===== src/rtl/tone_decoder.sv =====
// Square-wave tone decoder: measures the rising-edge period, matches it against an
// 8-entry note table and shows the locked note as an index and a 7-segment glyph.
module tone_decoder #(
  parameter logic [127:0] NOTE_PERIODS = {16'd1911, 16'd2025, 16'd2273, 16'd2551,
                                          16'd2863, 16'd3034, 16'd3405, 16'd3822},
  parameter int unsigned  TOL          = 32,
  parameter int unsigned  MATCH_N      = 2,
  parameter int unsigned  TIMEOUT      = 8191
) (
  input  logic        clk,
  input  logic        rst_n,
  input  logic        tone_in,
  output logic [2:0]  note_idx,
  output logic        note_valid,
  output logic        note_strobe,
  output logic [15:0] period,
  output logic [7:0]  seg
);

  localparam logic [15:0] TimeoutVal = 16'(TIMEOUT);
  localparam logic [16:0] TolVal     = 17'(TOL);
  localparam logic [2:0]  MatchN     = 3'(MATCH_N);

  typedef enum logic [1:0] {StIdle, StArmed, StLocked} state_e;

  state_e      state_q, state_d;
  logic        sync1_q, sync2_q, dly_q;
  logic [15:0] cnt_q, cnt_d;
  logic [15:0] period_q, period_d;
  logic [2:0]  cand_q, cand_d;
  logic [2:0]  cmatch_q, cmatch_d;
  logic [2:0]  note_idx_q, note_idx_d;
  logic        strobe_q, strobe_d;

  logic        edge_det, meas, hit, match;
  logic [2:0]  hit_idx;
  logic [2:0]  cmatch_inc;

  assign edge_det = sync2_q & ~dly_q;
  // A period equal to TIMEOUT coincides with the timeout and is never measured.
  assign meas     = edge_det && (cnt_q != TimeoutVal);
  assign match    = meas && hit;

  // Lowest matching table index wins, so scan downward and let later hits override.
  always_comb begin
    hit     = 1'b0;
    hit_idx = '0;
    for (int i = 7; i >= 0; i--) begin
      logic [16:0] nom;
      logic [16:0] mea;
      logic [16:0] adiff;
      nom   = {1'b0, NOTE_PERIODS[16*i +: 16]};
      mea   = {1'b0, cnt_q};
      adiff = (mea >= nom) ? (mea - nom) : (nom - mea);
      if (adiff <= TolVal) begin
        hit     = 1'b1;
        hit_idx = 3'(i);
      end
    end
  end

  always_ff @(posedge clk or negedge rst_n) begin
    if (!rst_n) begin
      sync1_q    <= 1'b0;
      sync2_q    <= 1'b0;
      dly_q      <= 1'b0;
      cnt_q      <= '0;
      period_q   <= '0;
      state_q    <= StIdle;
      cand_q     <= '0;
      cmatch_q   <= '0;
      note_idx_q <= '0;
      strobe_q   <= 1'b0;
    end else begin
      sync1_q    <= tone_in;
      sync2_q    <= sync1_q;
      dly_q      <= sync2_q;
      cnt_q      <= cnt_d;
      period_q   <= period_d;
      state_q    <= state_d;
      cand_q     <= cand_d;
      cmatch_q   <= cmatch_d;
      note_idx_q <= note_idx_d;
      strobe_q   <= strobe_d;
    end
  end

  always_comb begin
    state_d    = state_q;
    cand_d     = cand_q;
    cmatch_d   = cmatch_q;
    note_idx_d = note_idx_q;
    strobe_d   = 1'b0;
    period_d   = period_q;
    cmatch_inc = (hit_idx == cand_q) ? (cmatch_q + 3'd1) : 3'd1;

    if (edge_det)                cnt_d = 16'd1;
    else if (cnt_q != TimeoutVal) cnt_d = cnt_q + 16'd1;
    else                         cnt_d = cnt_q;

    if (edge_det) begin
      unique case (state_q)
        StIdle: begin
          state_d  = StArmed;
          cmatch_d = '0;
        end
        StArmed, StLocked: begin
          if (meas) period_d = cnt_q;
          if (!match) begin
            state_d  = StArmed;
            cmatch_d = '0;
          end else if (state_q == StLocked && hit_idx == note_idx_q) begin
            cmatch_d = '0;
          end else begin
            cand_d = hit_idx;
            if (cmatch_inc == MatchN) begin
              state_d    = StLocked;
              note_idx_d = hit_idx;
              strobe_d   = 1'b1;
              cmatch_d   = '0;
            end else begin
              cmatch_d = cmatch_inc;
            end
          end
        end
        default: state_d = StIdle;
      endcase
    end else if (cnt_q == TimeoutVal) begin
      state_d  = StIdle;
      cmatch_d = '0;
    end
  end

  always_comb begin
    note_idx    = note_idx_q;
    note_strobe = strobe_q;
    period      = period_q;
    note_valid  = (state_q == StLocked);
    seg         = 8'h40;
    if (note_valid) begin
      unique case (note_idx_q)
        3'd0: seg = 8'h39;
        3'd1: seg = 8'h5E;
        3'd2: seg = 8'h79;
        3'd3: seg = 8'h71;
        3'd4: seg = 8'h3D;
        3'd5: seg = 8'h77;
        3'd6: seg = 8'h7C;
        3'd7: seg = 8'hB9;
      endcase
    end
  end

endmodule


===== config.mk =====
export PLATFORM = ihp-sg13g2
export DESIGN_NAME = tone_decoder
export DESIGN_NICKNAME = d
export VERILOG_FILES = /design/src/rtl/tone_decoder.sv
export SDC_FILE = /design/constraint.sdc
export NUM_CORES = 1
export LEC_CHECK = 0
export ABC_AREA = 1
export BUFFER_PORTS_ARGS = -buffer_cell sg13g2_buf_2
export CAP_MARGIN = 10
export CORE_MARGIN = 25
export CORE_UTILIZATION = 40
export DETAILED_ROUTE_END_ITERATION = 8
export PLACE_DENSITY_LB_ADDON = 0.12
export SYNTH_ARGS = -nofsm -noshare
export SYNTH_HDL_FRONTEND = slang
export SYNTH_SLANG_ARGS = --single-unit

===== constraint.sdc =====
create_clock -name clk -period 4.8 [get_ports clk]
set_input_delay 0 -clock clk [delete_from_list [all_inputs] [get_ports clk]]
set_output_delay 0 -clock clk [all_outputs]
set_load 0.02 [all_outputs]

Word level (Yosys, flattened, before mapping)
Memories as Yosys holds them, arrays and structs flattened.
Cells that the tools add are included.
- bits in registers: 47
- memories kept: 1
- output and inout port bits: 29
- memory bits (read-only): 56
- input port bits: 3
- word-level logic and storage cells: 115
- $add $sub $neg: 18
- equality and inequality tests: 10
- reductions and logical operators: 12
- $lt $le $gt $ge: 16
- muxes and demuxes: 45
- bitwise operators: 3
- memories (name ; depth ; width ; read ports ; clocked after Yosys merged registers in ; write ports ; RTL line ; RTL):
    (name not given) ; 8 ; 7 ; 1 ; 0 ; 0 ; 141 ; unique case (note_idx_q)
- operators by type and width (cell ; number):
    $le 17x6->1 const B ; 8
    $mux 17 ; 8
    $sub 12x16->17 const A ; 6
    $sub 16x12->17 const B ; 6
    $ge 16x12->1 const B ; 6
    $mux 3 ; 14
    $sub 11x16->17 const A ; 2
    $sub 16x11->17 const B ; 2
    $ge 16x11->1 const B ; 2
    $mux 16 ; 2
    $add 16x1->16 const B ; 1
    $eq 16x13->1 const B ; 1
    $ne 16x13->1 const B ; 1
    $mux 1 ; 13
    $mux 2 ; 5
    $mux 8 ; 1
    $ne 4x4->1 const B ; 2
    $eq 3x3->1 ; 2
    $pmux 3 s2 ; 1
    $reduce_and 3->1 ; 2
    $reduce_and 5->1 ; 1
    $pmux 2 s2 ; 1
    $reduce_and 4->1 ; 1
    $reduce_bool 2->1 ; 2
    11 further kinds ; 14

Depth between registers and ports, before layout
Gate-level depths: netlist of the first run.
- depth in word-level cells: 19
- gate-level depth with buffers: 25
- gate-level depth less buffers: 23

Least setup slack after synthesis of the first run
No wires, ideal clock.
- kind: register to register
- start point: register cnt_q[6]
- end point: register note_idx_q[2], in the netlist note_idx[2]
- buffers on the path: 1
- slack: 2.950 ns
- stages on the path, launching flop included: 21
- arrival time: 1.726 ns
- required time: 4.676 ns
- clock period less this slack: 1.850 ns
- setup time: 0.124 ns
- path through: dfrbpq_1 -> buf_16 -> nand2_2 -> nor3_2 -> nand3_1 -> nor2b_1 -> nor2_1 -> nor2b_2 -> nor2_2 -> nand2_2 -> nor2_2 -> nor2_2 -> nand2_2 -> nand2_1 -> nand2_1 -> nor2b_2 -> nand3_1 -> nor2b_2 -> nand2_2 -> nor2_1 -> a21oi_1
- longest elaborated chain between the ends: 15
- elaborated cells on any way between the ends: 66
- those cells by class: add/sub: 16; order compare: 16; eq/ne: 4; mux: 25; bitwise: 1; reduce/logical: 4
- RTL lines (item ; RTL line ; RTL):
    start: declaration ; 28 ; logic [15:0] cnt_q, cnt_d;
    start signal: assignment ; 78 ; cnt_q <= cnt_d;
    $sub 11x16->17 (tied with other cells) ; 54 ; adiff = (mea >= nom) ? (mea - nom) : (nom - mea);
    $mux 17 ; 54 ;
    $le 17x6->1 ; 55 ; if (adiff <= TolVal) begin
    $mux 3 (8 in series) ; 55 ;
    $eq 3x3->1 (on tied branches) ; 95, 112 ;
    $mux 3 / $logic_and 1x1->1 (equally long branches) ; 95, 112 ;
    $eq 3x2->1 / $not 1->1 (equally long branches) ; n/a ;
    $reduce_and 5->1 (no source line) ; n/a ;
    end signal: assignment ; 83 ; note_idx_q <= note_idx_d;
    end: declaration ; 32 ; logic [2:0] note_idx_q, note_idx_d;
Several ways; a longest one is shown, not always the timed one.
A chain may end at the register's enable or synchronous reset.

Final worst setup path of the first run
- start point: register cnt_q[5]
- end point: register cand_q[2]
- longest elaborated chain between the ends: 15
- elaborated cells on any way between the ends: 63
- those cells by class: add/sub: 16; order compare: 16; eq/ne: 2; mux: 24; bitwise: 1; reduce/logical: 4
- RTL lines (item ; RTL line ; RTL):
    $sub 11x16->17 (tied with other cells) ; 54 ;
    $mux 17 ; 54 ;
    $le 17x6->1 ; 55 ;
    $mux 3 (8 in series) ; 55 ;
    $eq 3x3->1 ; 112 ; end else if (state_q == StLocked && hit_idx == note_idx_q) begin
    $logic_and 1x1->1 ; 112 ;
    $not 1->1 (no source line) ; n/a ;
    $reduce_and 4->1 (no source line) ; n/a ;
    end signal: assignment ; 81 ; cand_q <= cand_d;
    end: declaration ; 30 ; logic [2:0] cand_q, cand_d;
Several ways; a longest one is shown, not always the timed one.

==> impl_metrics.ini, run 1 <==
[run_status]
status = complete, no violations

[worst_hold_path]
hp-class = in2async

[floorplanning]
tap_cells = 0
io_pins = 32
num_rows = 38
die_y_um = 198
start_util = 0.413
die_area_um2 = 39200
design.core.area_um2 = 21200
die_width_um = 198

[setup_path]
startpoint = cnt_q[5]
critPathMaxStageDelay_ps = 260
worst_ep_arrival_time_ps = 2800
critPathSlowestCell = nand3_1
required_ps = 4840
crit_path_start_kind = register
critical_path_class = reg2reg
end_kind = register
crit_fanout = 8
crit_chain = buf_1 > buf_1 > nor2_2 > inv_2 > nor2_2 > nand2_2 > nor2_2 > nor2_1 > nand3_1 > nand2b_1 > a21oi_1 > nor2_2 > nand3_1 > nand2_2 > xnor2_1 > nand2_1 > nor2_2 > nor2b_1 > buf_1 > nand2_1 > o21ai_1
rr_startpoint = cnt_q[5]
crit_path_frequent_cell = nor2_2

[power]
vdd_drop_max_mv = 4.38
leakagePower_uw = 0.794
powerDensity_nw_per_um2 = 106

[clock_tree]
cts_tree = built
hold_buffers = 1
cts.sinks = 47
cts_setup_buffers = 0
cts_max_path_buffers = 2
clk_latency_ps = 170
cts.repair.resized = 0
clkSlewWorstSetupHoldPaths_ps = 30
root_buffer = buf_8
htree_levels = 3
cts_buffers = 9

[sta]
hold_viol_final = 0
fin_crit_sh = 0.575
maxSlewHeadroom = 0.802
worst_pin_slew_ps = 496
timing.fmax_ghz = 0.362
whs_ps = 22.6
rsz0062_at_grt = false
setup_viol = 0
period_needed_ps = 2760
fin_setup_tns_ps = 0
drv_fanout = 0
slew_violations = 0
clock-skew-final_ps = 3.66

[layout]
antenna_cells = 0
final-instance-count-excl-fill = 809
layout_common_cells = nand2_1, nor2_1, nand3_1
fin_nets = 813
design_area_um2 = 8940
utilization = 0.423
final_common_cell = nand2_1
drive_gt1_frac = 0.189
areaGrowthSynthToFinish_pct = 2.24

[yosys]
yosys.area.top_type_share = 0.263
muxShareOfSynthArea = 0
synth_comb_area_leader = simple AND/OR/NAND/NOR gates
synthDistinctLibCells = 31
yosys.area_share.simple = 0.473
syn-num-nets = 771
synthFlopType = dfrbpq_1
synth_area_um2 = 8750
synth.ff_latch_count = 47
yosys-top-cells-area = dfrbpq_1, nand2_1, nand3_1
syn_inst = 768
synth.avg_cell_area_um2 = 11.4
synth_top_area_cell = dfrbpq_1
synth_warnings = 1
synth_compound_area_frac = 0.123
synth_xor_area_frac = 0.0266
seq_area_frac_synth = 0.263

[global_route]
grtUsageTotal = 0.0799
grt_pass1_wl_um = 35400
grt_overflow_total = 0
grt_start_max_net_pins = 9
grt_pass1_vias = 5201
antenna_found_initial = 0

[drt]
avgRoutedWirePerCell_um = 29.4
dr_total_vias = 5250
vias_per_cell = 6.49
drtIter0Drc = 427
drc = 0
firstDrtPassIters = 5
dr_wl_metal4_um = 1400
drtAntennaViolNets = 0
metal2_length_um = 10500
drt-total-wl_um = 23800
dr_wl_metal3_um = 11800

[flow_run]
maxCapViolCount = 0

[placed_design]
port_buffers = 31
dpl.cell_count = 798
place_congestion = 0.560
placed_cell_area_um2 = 8710
hpwl_um = 19300
==> registers in the layout (all words and copies together), names as in the netlist <==
register,flops
note_strobe,1
cnt_q,16
sync2_q,1
dly_q,1
note_idx,3
period,16
cmatch_q,3
state_q,2
sync1_q,1
cand_q,3
==> stage by stage <==
stage                     total power [µW]  worst slack, ps
after global routing                   984             1740
final                                  947             2040
after global placement                 714             2110
after floorplan                        676             2950
after CTS                              951             2030
after detailed placement               711             2040
==> synthesized netlist by cell type, types with 2 or more instances <==
master / n
nand3_1: 70
buf_2: 3
xor2_1: 2
nor3_1: 15
nand2b_1: 11
nor3_2: 4
nor2b_2: 7
buf_8: 12
inv_2: 13
inv_4: 3
a21oi_2: 4
buf_1: 9
nand2_1: 186
nand2_2: 50
o21ai_1: 48
a21oi_1: 54
nor2b_1: 14
and2_1: 5
a21o_1: 3
nand4_1: 7
buf_4: 10
a22oi_1: 5
xnor2_1: 14
dfrbpq_1: 47
nand3b_1: 2
nor2_2: 31
nor2_1: 80
inv_1: 56
==> final cells by class <==
class	instances	area (µm²)
Clock buffer	9	212
Clock inverter	1	5.44
Fill cell	1384	12200
Inverter	72	432
Multi-Input combinational cell	614	5450
Sequential cell	47	2300
Timing Repair Buffer	66	544
==> per-layer routing <==
metal	vias to the layer above	track usage	share of wire
Metal5	-	0.000984	0.0052
Metal1	2576	-	-
Metal3	225	0.145	0.50
Metal2	2433	0.176	0.44
Metal4	16	0.000113	0.059
==> worst paths after layout <==
kind / to / slack (ps) / depth (start not counted)
setup / recovery: cand_q[2] / 2040 / 21
hold / removal: sync1_q / 20 / 1
setup reg to reg: cand_q[2] / 2040 / 21
hold reg to reg: sync2_q / 190 / 0
max in group asynchronous: period[5] / 4050 / 4
min in group clk: sync2_q / 190 / 0
==> report_power, final <==
| part | internal, µW | switching, µW |
|---|---|---|
| clock network | 138 | 96.9 |
| logic | 39.7 | 102 |
| registers | 555 | 14.5 |
| total | 733 | 213 |
==> critical path, delay by kind of cell (launching register included) <==
kind | cells | cell delay (ps)
AO/OA/AOI/OAI | 2 | 140
XOR/XNOR | 1 | 80
buffers and inverters | 4 | 710
flip-flops | 1 | 180
AND/OR/NAND/NOR | 14 | 1520
==> cells by family after synthesis <==
family                    count (synthesis)
buffers and inverters                   107
AOI/OAI and AO/OA                       114
xor gates and xnor gates                 16
and+or+nand+nor                         484
DFF                                      47
No activity file was read; power rests on OpenSTA's default activity.
==> run 2: changes to the inputs <==
==> constraint.sdc (replaced) <==
create_clock -name clk -period 2.55 [get_ports clk]
set_input_delay 0 -clock clk [delete_from_list [all_inputs] [get_ports clk]]
set_output_delay 0 -clock clk [all_outputs]
set_load 0.02 [all_outputs]
==> run 2 against run 1 <==
Effect of this change: cell count rose by 2.6%; register-to-register slack got worse by 1900 ps; sequential cell count did not move; clock power rose by 94%; core utilization rose by 0.93 points; sequential power rose by 89%; design area rose by 2.2%; count of clock-buffer cells in the layout did not move; wire length rose by 3.1%; die area did not move; critical endpoint is now cmatch_q[1]; worst setup slack got worse by 1900 ps; first-iteration DRC count fell by 17%; largest cell class unchanged.
==> impl_metrics.ini, run 2 (synthesis gave the netlist of run 1 again) <==
[setup_path]
end_kind = register
critPathSlowestCell = dfrbpq_1
crit_path_frequent_cell = nand2_1
startpoint = cnt_q[6]
crit_fanout = 8
worst_ep_arrival_time_ps = 2420
required_ps = 2590
crit_family = simple AND/OR/NAND/NOR gates
rrSetupSlack_ps = 170
crit_chain = nand2_2 > nor2_2 > nand2_1 > nand2_1 > nand2_1 > nand2_1 > inv_1 > nand2b_1 > nand2_1 > xnor2_1 > nor2_1 > nand3_1 > nand2_1 > nor3_2 > nor2_2 > nor2b_1 > buf_1 > nand3_1 > o21ai_1
critPathBufInv = 2
critPathMaxStageDelay_ps = 320
r2r-end = cmatch_q[1]
rr_startpoint = cnt_q[6]
critical_path_class = reg2reg
r2r_cells = 19
crit_path_start_kind = register

[layout]
fin_nets = 834
areaGrowthSynthToFinish_pct = 4.48
drive_gt1_frac = 0.204
final-instance-count-excl-fill = 830
antenna_cells = 0
nFillCells = 1401
final_common_cell = nand2_1
layout_common_cells = nand2_1, nor2_1, nand3_1
utilization = 0.432

[clock_tree]
htree_levels = 3
root_buffer = buf_8
clk_latency_ps = 180
cts.sinks = 47
cts_tree = built
clkSlewWorstSetupHoldPaths_ps = 30
cts_max_path_buffers = 2
cts_buffers = 9

[global_route]
grt_start_max_net_pins = 9
grt_overflow_total = 0
grtUsageTotal = 0.0828
grt_pass1_wl_um = 36700
grt_pass1_vias = 5259
antenna_found_initial = 0

[sta]
worst_pin_slew_ps = 376
fin_crit_sh = 0.933
whs_ps = 57.8
hold_viol_final = 0
slew_violations = 0
drv_fanout = 0
setup_viol = 0
rsz0062_at_grt = true
maxSlewHeadroom = 0.850
period_needed_ps = 2380
clock-skew-final_ps = 7.07
timing.fmax_ghz = 0.420

[drt]
avgRoutedWirePerCell_um = 29.5
dr_wl_metal3_um = 11900
metal2_length_um = 11000
drtAntennaViolNets = 0
vias_per_cell = 6.40
drc = 0
highest_layer = Metal5
drt-total-wl_um = 24500
dr_wl_metal4_um = 1540
drtIter0Drc = 353
firstDrtPassIters = 5
dr_total_vias = 5311

[placed_design]
port_buffers = 31
place_congestion = 0.538
dpl.cell_count = 811
hpwl_um = 20000

[power]
powerDensity_nw_per_um2 = 196
seqPwrFrac = 0.604
comb_power_share = 0.141
p_int_uw = 1390
leakagePower_uw = 0.776
power.switching_uw = 409
p_sw_frac = 0.228
vdd_drop_max_mv = 5.78
clock_power_share = 0.254

[floorplanning]
die_area_um2 = 39200
design.core.area_um2 = 21200
start_util = 0.413
die_y_um = 198
tap_cells = 0
io_pins = 32
die_width_um = 198
num_rows = 38

[worst_hold_path]
hp-class = in2async

[flow_run]
maxCapViolCount = 0

[run_status]
status = complete, no violations
run 2: how the worst max path moves through the flow:
stage | end | cells after the start | slack [ps]
6_report | cmatch_q[1] | 19 | 170
5_1_grt | cmatch_q[1] | 19 | -6
4_1_cts | cmatch_q[1] | 18 | 90
3_5_place_dp | cand_q[0] | 18 | 130
3_3_place_gp | cmatch_q[1] | 18 | 70
2_1_floorplan | note_idx[2] | 20 | 700
run 2: timing repair:
action / CTS / global route
hold buffers: 1 / 0
setup buffers: 0 / 8
gates resized for setup: 0 / 13
endpoints found under the hold margin: 1 / 0
endpoints found under the setup margin: 0 / 11
run 2: through the flow:
step	worst slack (ps)	instance area [µm²]	TNS (ps)	power (µW)
2_1_floorplan	700	8750	0	1270
3_3_place_gp	69.7	8810	0	1340
3_5_place_dp	131	8810	0	1340
4_1_cts	94.5	9040	0	1790
5_1_grt	-6.09	9140	-6.09	1860
6_report	172	9140	0	1790
run 2: final cells by class:
| type | count | area [µm²] | share of cell area |
|---|---|---|---|
| repair buffers | 87 | 711 | 0.0778 |
| flip-flops and latches | 47 | 2320 | 0.254 |
| clock inverters | 1 | 5.44 | 0.000596 |
| clock buffers | 9 | 212 | 0.0232 |
| multi-input cells | 614 | 5460 | 0.598 |
| inverters | 72 | 432 | 0.0473 |
run 2: power by group through the flow:
stage,Clock (µW),Sequential (µW),Combinational (µW)
after floorplan,0,1080,195
after global placement,0,1090,249
after detailed placement,0,1090,248
after CTS,464,1080,249
after global routing,492,1090,278
final,457,1080,254
run 2: per-layer routing:
layer | global-route usage | up-vias
Metal1 | - | 2605
Metal4 | 0.00294 | 5
Metal2 | 0.184 | 2456
Metal5 | 0 | -
Metal3 | 0.147 | 245
run 2: worst register-to-register path, stage by stage (launching register included):
cell      delay, ps
dfrbpq_1        320
nand2_2         200
nor2_2          170
nand2_1         110
nand2_1          70
nand2_1          60
nand2_1          80
inv_1            60
nand2b_1         40
nand2_1          60
xnor2_1         100
nor2_1           70
nand3_1         190
nand2_1          90
nor3_2           60
nor2_2           80
nor2b_1         170
buf_1           130
nand3_1          80
o21ai_1         110
==> run 3: changes to the inputs <==
==> constraint.sdc (replaced) <==
create_clock -name clk -period 2.7 [get_ports clk]
set_input_delay 0 -clock clk [delete_from_list [all_inputs] [get_ports clk]]
set_output_delay 0 -clock clk [all_outputs]
set_load 0.02 [all_outputs]
==> run 3 against run 2 <==
Effect of this change: wire length is 1.4% lower; clock skew decreased by 1.5 ps; fmax down 1.9%; global-route usage decreased by 0.052 points; highest routed layer unchanged; power down 5.6%; cell count down 0.24%; critical path type unchanged; sequential share of layout area barely moved; combinational power fell by 5%.
==> impl_metrics.ini, run 3 (synthesis gave the netlist of run 1 again) <==
[run_status]
status = complete, no violations

[floorplanning]
die_width_um = 198
start_util = 0.413
io_pins = 32
die_y_um = 198
tap_cells = 0
num_rows = 38
die_area_um2 = 39200
design.core.area_um2 = 21200

[global_route]
antenna_found_initial = 0
grtUsageTotal = 0.0822
grt_start_max_net_pins = 9
grt_pass1_wl_um = 36700
grt_overflow_total = 0
grt_pass1_vias = 5265

[layout]
drive_gt1_frac = 0.200
utilization = 0.431
final-instance-count-excl-fill = 828
fin_nets = 832
final_common_cell = nand2_1
antenna_cells = 0
areaGrowthSynthToFinish_pct = 4.23
layout_common_cells = nand2_1, nor2_1, nand3_1

[sta]
period_needed_ps = 2420
timing.fmax_ghz = 0.412
rsz0062_at_grt = false
hold_viol_final = 0
slew_violations = 0
fin_crit_sh = 0.898
clock-skew-final_ps = 5.59
setup_ws_ps = 276
setup_viol = 0
worst_pin_slew_ps = 328
drv_fanout = 0
whs_ps = 51.5
maxSlewHeadroom = 0.869

[clock_tree]
cts_buffers = 9
htree_levels = 3
cts.sinks = 47
clkSlewWorstSetupHoldPaths_ps = 30
clk_latency_ps = 170
root_buffer = buf_8
cts_max_path_buffers = 2
cts_tree = built

[setup_path]
crit_fanout = 8
required_ps = 2750
r2r_cells = 22
startpoint = cnt_q[10]
worst_ep_arrival_time_ps = 2470
critPathBufInv = 3
path_depth = 22
crit_chain = buf_2 > nand2_1 > nor2_1 > nand2_2 > nor2_2 > nor2_1 > nand3_1 > buf_4 > nand2b_1 > a21oi_1 > nor2_2 > nand3_1 > buf_1 > nand2_2 > nand2_1 > nand2_2 > nor2b_2 > nand3_1 > nor2b_2 > nand2_2 > nor2_1 > a21oi_1
crit_family = simple AND/OR/NAND/NOR gates
rrSetupSlack_ps = 280
end_kind = register
critPathSlowestCell = dfrbpq_2
crit_path_start_kind = register
crit_path_frequent_cell = nand2_2
critical_path_class = reg2reg
critPathMaxStageDelay_ps = 270
rr_startpoint = cnt_q[10]

[power]
powerDensity_nw_per_um2 = 186
leakagePower_uw = 0.778
power.total_uw = 1690
vdd_drop_max_mv = 3.49

[drt]
firstDrtPassIters = 5
dr_total_vias = 5396
drt-total-wl_um = 24100
drtIter0Drc = 458
drc = 0
vias_per_cell = 6.52
avgRoutedWirePerCell_um = 29.2
drtAntennaViolNets = 0

[flow_run]
maxCapViolCount = 0

[placed_design]
port_buffers = 31
dpl.cell_count = 812
place_congestion = 0.561
hpwl_um = 20000
dpl_worst_slack_ps = 14.5

[worst_hold_path]
hp-class = in2async
==> run 3: changes by cell type in the layout (fill, tap and decap cells not counted), sizes merged <==
| cell | before | now |
|---|---|---|
| buf | 95 | 93 |
==> run 3: final timing paths <==
kind	endpoint
setup / recovery	note_idx[2]
hold / removal	cmatch_q[1]
setup reg to reg	note_idx[2]
hold reg to reg	sync2_q
max in group asynchronous	cnt_q[12]
min in group clk	sync2_q
==> run 3: where the power goes <==
part | internal, µW | switching, µW
clock network | 246 | 186
registers | 989 | 31.4
logic | 71.1 | 170
==> run 3: worst reg2reg max path: stages (launching register included) <==
cell and delay, ps:
dfrbpq_2 270, buf_2 140, nand2_1 130, nor2_1 150, nand2_2 90, nor2_2 60
nor2_1 60, nand3_1 50, buf_4 120, nand2b_1 70, a21oi_1 100, nor2_2 50
nand3_1 70, buf_1 160, nand2_2 120, nand2_1 60, nand2_2 50, nor2b_2 60
nand3_1 110, nor2b_2 110, nand2_2 140, nor2_1 80, a21oi_1 40
==> run 3: area by class of cell <==
cell class              count  area (µm²)
multi-input cells         614        5450
clock buffers               9         212
flip-flops and latches     47        2310
repair buffers             85         704
clock inverters             1        5.44
inverters                  72         432
fillers                  1414       12000
==> run 3: per-layer routing <==
layer   wire [µm]  share of wire  vias to the layer above  track usage
Metal2      10600           0.44                     2489        0.187
Metal1          -              -                     2611            -
Metal4       1980          0.082                        9      0.00542
Metal3      11500           0.48                      287        0.141
Metal5         70         0.0029                        -            0
==> run 3: stage by stage <==
stage | area, µm² | TNS, ps
6_report | 9120 | 0
2_1_floorplan | 8750 | 0
3_5_place_dp | 8820 | 0
4_1_cts | 9070 | 0
5_1_grt | 9120 | 0
3_3_place_gp | 8820 | -0.598
==> run 3: repair_timing <==
action	4_1_cts	5_1_grt
hold buffers	1	0
pin swaps	1	1
setup buffers	1	4
gates resized for setup	1	6
endpoints found under the hold margin	1	0
setup endpoints to repair	3	7
